==> src/rtl/fare_gate_ctrl.sv <==
// Fare gate controller: debounced card read, fare check, balance write-back,
// gate release and saturating pass/deny statistics.
module fare_gate_ctrl #(
  parameter int BAL_W      = 8,
  parameter int FARE       = 4,
  parameter int WAIT_CYC   = 3,
  parameter int READ_CYC   = 3,
  parameter int SHOW_CYC   = 4,
  parameter int OPEN_CYC   = 5,
  parameter int WB_TIMEOUT = 8,
  parameter int STAT_W     = 16
) (
  input  logic              clk,
  input  logic              reset,
  input  logic              run,
  input  logic [BAL_W-1:0]  balance,
  input  logic              wb_ready,
  output logic              wb_valid,
  output logic [BAL_W-1:0]  wb_balance,
  output logic [2:0]        disp_code,
  output logic [BAL_W-1:0]  disp_val,
  output logic              gate_open,
  output logic [STAT_W-1:0] pass_cnt,
  output logic [STAT_W-1:0] deny_cnt
);

  function automatic int maxi(input int a, input int b);
    return (a > b) ? a : b;
  endfunction

  localparam int MAXC = maxi(maxi(maxi(WAIT_CYC, READ_CYC),
                                  maxi(SHOW_CYC, OPEN_CYC)),
                             WB_TIMEOUT);
  localparam int CW = $clog2(MAXC + 1);

  localparam logic [BAL_W-1:0] FARE_V = BAL_W'(FARE);

  localparam logic [CW-1:0] WAIT_END = CW'(WAIT_CYC - 1);
  localparam logic [CW-1:0] READ_END = CW'(READ_CYC - 1);
  localparam logic [CW-1:0] SHOW_END = CW'(SHOW_CYC - 1);
  localparam logic [CW-1:0] OPEN_END = CW'(OPEN_CYC - 1);
  localparam logic [CW-1:0] WB_END   = CW'(WB_TIMEOUT - 1);

  typedef enum logic [2:0] {
    S_RES,
    S_WAIT,
    S_READ,
    S_BAL,
    S_WB,
    S_OPEN,
    S_DENY,
    S_ERR
  } state_e;

  state_e            state_q, state_d;
  logic [CW-1:0]     cnt_q, cnt_d;
  logic [BAL_W-1:0]  bal_q, bal_d;
  logic [STAT_W-1:0] pass_q, pass_d;
  logic [STAT_W-1:0] deny_q, deny_d;
  logic              pass_inc, deny_inc;
  logic              restart;
  logic [BAL_W-1:0]  remain;

  assign remain = bal_q - FARE_V;

  always_ff @(posedge clk) begin
    if (reset) begin
      state_q <= S_RES;
      cnt_q   <= '0;
      bal_q   <= '0;
      pass_q  <= '0;
      deny_q  <= '0;
    end else begin
      state_q <= state_d;
      cnt_q   <= cnt_d;
      bal_q   <= bal_d;
      pass_q  <= pass_d;
      deny_q  <= deny_d;
    end
  end

  always_comb begin
    state_d  = state_q;
    bal_d    = bal_q;
    pass_inc = 1'b0;
    deny_inc = 1'b0;
    restart  = 1'b0;
    unique case (state_q)
      S_RES: state_d = S_WAIT;
      S_WAIT: begin
        if (cnt_q == WAIT_END) begin
          if (run) state_d = S_READ;
          else     restart = 1'b1;
        end
      end
      S_READ: begin
        if (!run) begin
          state_d = S_WAIT;
        end else if (cnt_q == READ_END) begin
          bal_d = balance;
          if (balance >= FARE_V) begin
            state_d = S_BAL;
          end else begin
            state_d  = S_DENY;
            deny_inc = 1'b1;
          end
        end
      end
      S_BAL: if (cnt_q == SHOW_END) state_d = S_WB;
      S_WB: begin
        // a late ready on the timeout cycle still completes the entry
        if (wb_ready) begin
          state_d  = S_OPEN;
          pass_inc = 1'b1;
        end else if (cnt_q == WB_END) begin
          state_d  = S_ERR;
          deny_inc = 1'b1;
        end
      end
      S_OPEN: if (cnt_q == OPEN_END) state_d = S_WAIT;
      S_DENY: if (cnt_q == SHOW_END) state_d = S_WAIT;
      S_ERR:  if (cnt_q == SHOW_END) state_d = S_WAIT;
      default: state_d = S_RES;
    endcase

    if (restart || state_d != state_q) cnt_d = '0;
    else                               cnt_d = cnt_q + CW'(1);

    pass_d = (pass_inc && pass_q != '1) ? pass_q + STAT_W'(1) : pass_q;
    deny_d = (deny_inc && deny_q != '1) ? deny_q + STAT_W'(1) : deny_q;
  end

  always_comb begin
    wb_valid   = 1'b0;
    wb_balance = '0;
    disp_code  = 3'd0;
    disp_val   = '0;
    gate_open  = 1'b0;
    unique case (state_q)
      S_RES:  disp_code = 3'd0;
      S_WAIT: disp_code = 3'd1;
      S_READ: disp_code = 3'd2;
      S_BAL: begin
        disp_code = 3'd3;
        disp_val  = remain;
      end
      S_WB: begin
        disp_code  = 3'd3;
        wb_valid   = 1'b1;
        wb_balance = remain;
      end
      S_OPEN: begin
        disp_code = 3'd5;
        gate_open = 1'b1;
      end
      S_DENY: begin
        disp_code = 3'd4;
        disp_val  = bal_q;
      end
      S_ERR:  disp_code = 3'd6;
      default: disp_code = 3'd0;
    endcase
  end

  assign pass_cnt = pass_q;
  assign deny_cnt = deny_q;

endmodule

==> config.mk <==
export PLATFORM = ihp-sg13g2
export DESIGN_NAME = fare_gate_ctrl
export DESIGN_NICKNAME = d
export VERILOG_FILES = /design/src/rtl/fare_gate_ctrl.sv
export SDC_FILE = /design/constraint.sdc
export NUM_CORES = 1
export LEC_CHECK = 0
export ABC_AREA = 0
export BUFFER_PORTS_ARGS = -buffer_cell sg13g2_buf_2
export CAP_MARGIN = 20
export CORE_MARGIN = 22
export CORE_UTILIZATION = 45
export CTS_CLUSTER_DIAMETER = 100
export DETAILED_ROUTE_END_ITERATION = 7
export PLACE_DENSITY = 0.68
export SLEW_MARGIN = 20
export SYNTH_ARGS = -nofsm -noshare
export SYNTH_HDL_FRONTEND = slang
export SYNTH_SLANG_ARGS = --single-unit
export TNS_END_PERCENT = 10
==> constraint.sdc <==
create_clock -name clk -period 4.38 [get_ports clk]
set_clock_uncertainty 0.1 [all_clocks]
set_input_delay 1.314 -clock clk [delete_from_list [all_inputs] [get_ports clk]]
set_output_delay 1.314 -clock clk [all_outputs]
set_load 0.02 [all_outputs]
==> results of run 1 <==
==> synth_stat cells (2+ instances only) <==
library cell   n
nor2_1        56
dfrbpq_1      47
nand2_1       33
a21oi_1       26
inv_1         17
nor2b_1       16
mux2_1        15
nor4_1        15
nor3_1        14
xnor2_1       14
buf_1         13
a22oi_1       11
and4_1        10
nand4_1        9
o21ai_1        9
nand3_1        8
and2_1         7
nand2b_1       7
or2_1          6
nand3b_1       5
nor3_2         5
a21o_1         4
a221oi_1       2
and3_1         2
buf_4          2
or4_1          2
xor2_1         2
==> where the power goes <==
group	switching (mW)	internal, mW	total, mW
Combinational	0.0219	0.0102	0.0322
Clock	0.0907	0.0762	0.167
Sequential	0.00148	0.580	0.582
==> tightest hold or removal path, delay by kind of cell, from the launching register on <==
family,cells,cell delay [ps]
AO/OA/AOI/OAI,1,50
flip-flops,1,190
AND/OR/NAND/NOR,1,30
==> logic make-up (layout without fill, tap and decap cells) <==
logic type / after synthesis / after routing / synth area share (%)
mux: 15 / 15 / 5.031
buf+inv: 33 / 110 / 4.427
simple gates: 198 / 198 / 33.74
other cells: 1 / 47 / 0.1341
flops: 47 / 47 / 42.56
compound gates: 53 / 53 / 9.819
xor+xnor: 16 / 16 / 4.293
==> cells in the final DEF (no fill, tap or decap), drive strengths merged, types with 9 or more instances in the layout <==
master,count
mux2,15
buf,92
nand4,9
nor2,56
o21ai,9
nor4,16
a22oi,11
nor3,19
dfrbpq,47
tiehi,47
nand2,33
nor2b,17
and4,10
inv,18
a21oi,27
xnor2,14
==> per-layer routing <==
metal	up-vias	routed length, um	track usage (%)
Metal1	1504	-	-
Metal3	59	4570	9.574
Metal4	3	373	0
Metal2	1198	5789	16.80
Metal5	-	30	0
==> how the worst min path moves through the flow <==
stage	depth (start not counted)	slack (ps)	from	to
finish	2	200	pass_cnt[7]	pass_cnt[7]
global route	2	220	pass_cnt[7]	pass_cnt[7]
CTS	2	210	pass_cnt[7]	pass_cnt[7]
global placement	2	190	pass_cnt[7]	pass_cnt[7]
floorplan	2	190	bal_q[0]	bal_q[0]
detailed placement	2	200	pass_cnt[7]	pass_cnt[7]
==> stage by stage <==
step | setup WS [ps] | power, mW | hold slack, ps | utilization [%] | cell area, sq um
2_1_floorplan | 1912 | 0.6119 | 185.6 | - | 5744
3_3_place_gp | 1474 | 0.6201 | 190.9 | 54.53 | 6316
3_5_place_dp | 1415 | 0.6209 | 196.9 | 54.53 | 6316
4_1_cts | 1616 | 0.7890 | 210.7 | 55.70 | 6452
5_1_grt | 1484 | 0.8105 | 224.2 | 55.70 | 6452
6_report | 1633 | 0.7812 | 204.9 | 55.70 | 6452
==> flip-flops by register name (all words and copies together), names as in the netlist <==
signal    cells
state_q       3
bal_q         8
pass_cnt     16
cnt_q         4
deny_cnt     16
==> area by class of cell <==
class / instances / area (sq um) / share of cell area (%)
repair buffers: 83 / 718.5 / 11.14
clock buffers: 9 / 130.6 / 2.025
inverters: 17 / 92.53 / 1.434
multi-input cells: 282 / 2861 / 44.35
clock inverters: 1 / 5.443 / 0.08436
flip-flops and latches: 47 / 2302 / 35.69
tie cells: 47 / 341.1 / 5.287
==> reports/summary.txt, run 1 <==
WP depth -> 7
Clock Sinks -> 47
Worst EP arrival -> 1330 ps
DR iter-0 viols -> 131
antenna viol nets, final -> 0
Seq/Total Area, Yosys -> 42.56%
Gate Count Post-Synth -> 363
mapped cell area -> 5411 sq um
Ys Warns -> 1
initial antenna violation count -> 0
via/cell ratio -> 5.687
Post-CTS Setup Inserts -> 0
WP data required -> 2970 ps
Clock transition at path regs -> 40 ps
Final min period -> 2747 ps
crit path to -> disp_val[6]
unrepaired setup endpoints after global routing -> false
Via Count -> 2764
Routed WL -> 10760 um
Synth cell types -> 33
maxcap violations -> 0
post-synth top area share -> 42.56%
critical path launch point type -> register
DRC -> 0
Total GRT Usage -> 6.374%
share of cells above drive strength 1 -> 16.67%
H-tree depth -> 3
Die W -> 153.7 um
Detailed Place HPWL -> 8635 um
Placed Cells -> 476
CTS Hold Buffers Added -> 0
Area Growth Syn to Fin -> 19.25%
slowest stage cell, crit path -> nor2_1
global route overflow -> 0
Port Buffers -> 64
Clock Root Buffer -> buf_4
reg2reg setup slack -> 2450 ps
post-CTS resize count -> 0
core footprint -> 11580 sq um
Rel. slew slack -> 83.48%
first-pass GRT wire length -> 17270 um
Initial Utilization -> 46.71%
max-fanout violation count -> 0
TAP cells -> 0
leading area contributor after synthesis -> dfrbpq_1
Synth Flop Type -> dfrbpq_1
post-route insts no fill -> 486
Die H -> 153.7 um
Die Area -> 23610 sq um
CP startpoint -> state_q[0]
wire per inst -> 22.15 um
Final Hold Vio Count -> 0
RePlAce Congestion -> 0.5408
vias in the first global route -> 2854
latest clock arrival within the worst-skew pair -> 230 ps
Ports -> 65
CP dominant cell by count -> nor2_1
worst reg2reg path depth -> 9
TritonCTS clock tree -> done
Max Root-Sink Buffers -> 2
Worst R2R Start -> state_q[2]
fin crit share -> 62.72%
worst vdd ir -> 0.8970 mV
largest net degree at the start of global routing -> 9
Fillers -> 673
Power Dens Cells -> 121.1 nW/um^2
Worst Setup End Kind -> primary output
row cnt -> 28
max-slew violations -> 0
class of the worst hold path -> register to register
Fin Setup TNS -> 0 ps
cell family with most CP delay -> buffers and inverters
FF+latch count, synth -> 47
Synth area leaders -> dfrbpq_1 43%, nor2_1 7.5%, mux2_1 5.0%
worst-margin pin slew -> 414.2 ps
Reg-to-Reg End -> deny_cnt[10]
TritonRoute pass-1 iters -> 4
nets -> 499
antenna cells -> 0
Avg Inst Size Synth -> 14.91 sq um
crit-path cells -> buf_1 -> inv_1 -> nor2_1 -> a21o_1 -> a22oi_1 -> nor2_1 -> buf_2
kind of critical path -> register to primary output
CP max stage delay -> 220 ps
setup violators final -> 0
worst path buffer plus inverter count -> 3
cts bufs inserted -> 9
Max Clock Freq -> 364.0 MHz
total leakage power -> 339.9 nW
crit-path max FO -> 6
status -> completed
Note: power is estimated with default switching activity, not from simulation.
==> run 2: changes to the inputs <==
Settings changed: PLACE_DENSITY 0.68 to 0.7.
Clock period 4.38 ns to 2.48 ns, I/O delays scaled along.
==> run 2 against run 1 <==
Against the previous run: worst setup slack lost 1300 ps; critical endpoint unchanged; non-clock buffer count stayed put; worst hold slack improved by 6.6 ps; critical path type unchanged; first-iteration DRC count up 2.3%.
==> reports/summary.txt, run 2 (same netlist as run 1, synthesis figures left out) <==
Power Dens Cells -> 213.8 nW/um^2 (was 121.1 nW/um^2)
CP dominant cell by count -> nor2_1 (unchanged)
via/cell ratio -> 5.728 (was 5.687)
fin crit share -> 87.57%
Total GRT Usage -> 6.315% (was 6.374%)
Area Growth Syn to Fin -> 19.28% (was 19.25%)
antenna viol nets, final -> 0 (unchanged)
CP max stage delay -> 230 ps (was 220 ps)
Rel. slew slack -> 81.99% (was 83.48%)
worst-margin pin slew -> 451.5 ps (was 414.2 ps)
Port Buffers -> 64 (unchanged)
Final Total Pwr -> 1.380 mW (was 0.7812 mW)
maxcap violations -> 0 (unchanged)
min-delay src -> pass_cnt[7] (unchanged)
Post-CTS Setup Inserts -> 0 (unchanged)
TritonRoute pass-1 iters -> 4 (unchanged)
setup violators final -> 0 (unchanged)
Detailed Place HPWL -> 8506 um (was 8635 um)
slowest stage cell, crit path -> dfrbpq_1 (was nor2_1)
post-CTS resize count -> 0 (unchanged)
clock share of power -> 21.4% (about the same)
crit-path cells -> buf_1 -> inv_1 -> nor2_1 -> a21o_1 -> a22oi_1 -> nor2_1 -> buf_2 (unchanged)
hold path endpoint -> pass_cnt[7] (unchanged)
sw frac -> 14.63% (was 14.61%)
RePlAce Congestion -> 0.5409 (was 0.5408)
reg2reg setup slack -> 650 ps (was 2450 ps)
switching pwr -> 0.2019 mW (was 0.1141 mW)
crit-path max FO -> 6 (unchanged)
max-slew violations -> 0 (unchanged)
worst reg2reg path depth -> 8 (was 9)
Die H -> 153.7 um (unchanged)
latest clock arrival within the worst-skew pair -> 230 ps (about the same)
Initial Utilization -> 46.71% (unchanged)
first-pass GRT wire length -> 17440 um (was 17270 um)
worst vdd ir -> 2.379 mV (was 0.8970 mV)
kind of critical path -> register to primary output (unchanged)
core footprint -> 11580 sq um (unchanged)
Routed WL -> 10630 um (was 10760 um)
Worst R2R Start -> state_q[2] (unchanged)
TritonCTS clock tree -> done (unchanged)
row cnt -> 28 (unchanged)
commonest cells after routing, fill and taps aside -> 65 x buf_2, 56 x nor2_1, 47 x dfrbpq_1, 47 x tiehi, 33 x nand2_1 (was 64 x buf_2, 56 x nor2_1, 47 x dfrbpq_1, 47 x tiehi, 33 x nand2_1)
initial antenna violation count -> 0 (unchanged)
Die W -> 153.7 um (unchanged)
WP data required -> 1640 ps (was 2970 ps)
Fillers -> 694 (was 673)
CTS Hold Buffers Added -> 0 (unchanged)
Ports -> 65 (unchanged)
Clock transition at path regs -> 50 ps (was 40 ps)
DRC -> 0 (unchanged)
Max Clock Freq -> 460.5 MHz
global route overflow -> 0 (unchanged)
Max Root-Sink Buffers -> 2 (unchanged)
nets -> 499 (unchanged)
Fin Setup TNS -> 0 ps (unchanged)
Final Hold Vio Count -> 0 (unchanged)
status -> completed (unchanged)
critical path launch point type -> register (unchanged)
total leakage power -> 338.0 nW (was 339.9 nW)
vias in the first global route -> 2861 (was 2854)
Via Count -> 2784 (was 2764)
max-fanout violation count -> 0 (unchanged)
largest net degree at the start of global routing -> 9 (unchanged)
wire per inst -> 21.88 um (was 22.15 um)
Multi-input gate area -> 2861 sq um (unchanged)
Int Power -> 1.178 mW (was 0.6668 mW)
Final min period -> 2172 ps
Worst Setup End Kind -> primary output (unchanged)
DR iter-0 viols -> 134 (was 131)
share of cells above drive strength 1 -> 16.87% (was 16.67%)
unrepaired setup endpoints after global routing -> false (unchanged)
Die Area -> 23610 sq um (unchanged)
Worst EP arrival -> 1330 ps (about the same)
TAP cells -> 0 (unchanged)
antenna cells -> 0 (unchanged)
commonest non-fill, non-tap cell in the layout -> buf_2 (unchanged)
cts bufs inserted -> 9 (unchanged)
Clock Sinks -> 47 (unchanged)
Comb pwr share -> 4.1% (about the same)
Reg-to-Reg End -> deny_cnt[7] (was deny_cnt[10])
Clock Root Buffer -> buf_4 (unchanged)
class of the worst hold path -> register to register (unchanged)
Seq pwr share -> 74.5% (about the same)
H-tree depth -> 3 (unchanged)
Seq. cell area -> 2302 sq um (unchanged)
Hold Crit Depth -> 2 (unchanged)
run 2: metrics by stage:
| step | cells | worst slack (ps) | hold WS (ps) | instance area (sq um) | utilization (%) |
|---|---|---|---|---|---|
| finish | 486 | 308.2 | 211.5 | 6454 | 55.72 |
| global route | 486 | 171.1 | 243.2 | 6454 | 55.72 |
| CTS | 486 | 293.8 | 213.8 | 6454 | 55.72 |
| detailed placement | 476 | 240.5 | 198.3 | 6318 | 54.54 |
| global placement | 476 | 318.8 | 189.9 | 6318 | 54.54 |
| floorplan | 409 | 581.6 | 185.6 | 5744 | - |
run 2: worst max-delay path, delay by kind of cell (launching register included):
family | cells | cell delay, ps
buf+inv | 3 | 360
simple gates | 2 | 280
flops | 1 | 230
compound gates | 2 | 220
run 2: final cells by class:
cell class / count / area share [%]
Tie cell: 47 / 5.285
Timing Repair Buffer: 83 / 11.16
Sequential cell: 47 / 35.68
Inverter: 17 / 1.434
Multi-Input combinational cell: 282 / 44.34
Clock inverter: 1 / 0.08434
Clock buffer: 9 / 2.024
run 2: layer usage:
metal / GRT usage (%) / vias to the layer above / wire (um)
Metal4: 0.05847 / 3 / 361
Metal1: - / 1500 / -
Metal2: 16.06 / 1228 / 5594
Metal3: 9.885 / 53 / 4667
Metal5: 0 / - / 10
run 2: worst max path at each step:
stage	startpoint	end	slack, ps	cells past startpoint
2_1_floorplan	balance[6]	deny_cnt[14]	580	6
3_3_place_gp	balance[6]	deny_cnt[7]	320	8
3_5_place_dp	balance[6]	deny_cnt[7]	240	8
4_1_cts	state_q[0]	disp_val[6]	290	7
5_1_grt	state_q[0]	disp_val[6]	170	7
6_report	state_q[0]	disp_val[6]	310	7
run 2: power by group through the flow:
stage | clock network [mW] | logic, mW | registers (mW)
6_report | 0.296 | 0.0565 | 1.03
5_1_grt | 0.334 | 0.0644 | 1.03
4_1_cts | 0.311 | 0.0554 | 1.03
3_5_place_dp | 0 | 0.0548 | 1.04
3_3_place_gp | 0 | 0.0544 | 1.04
2_1_floorplan | 0 | 0.0403 | 1.04
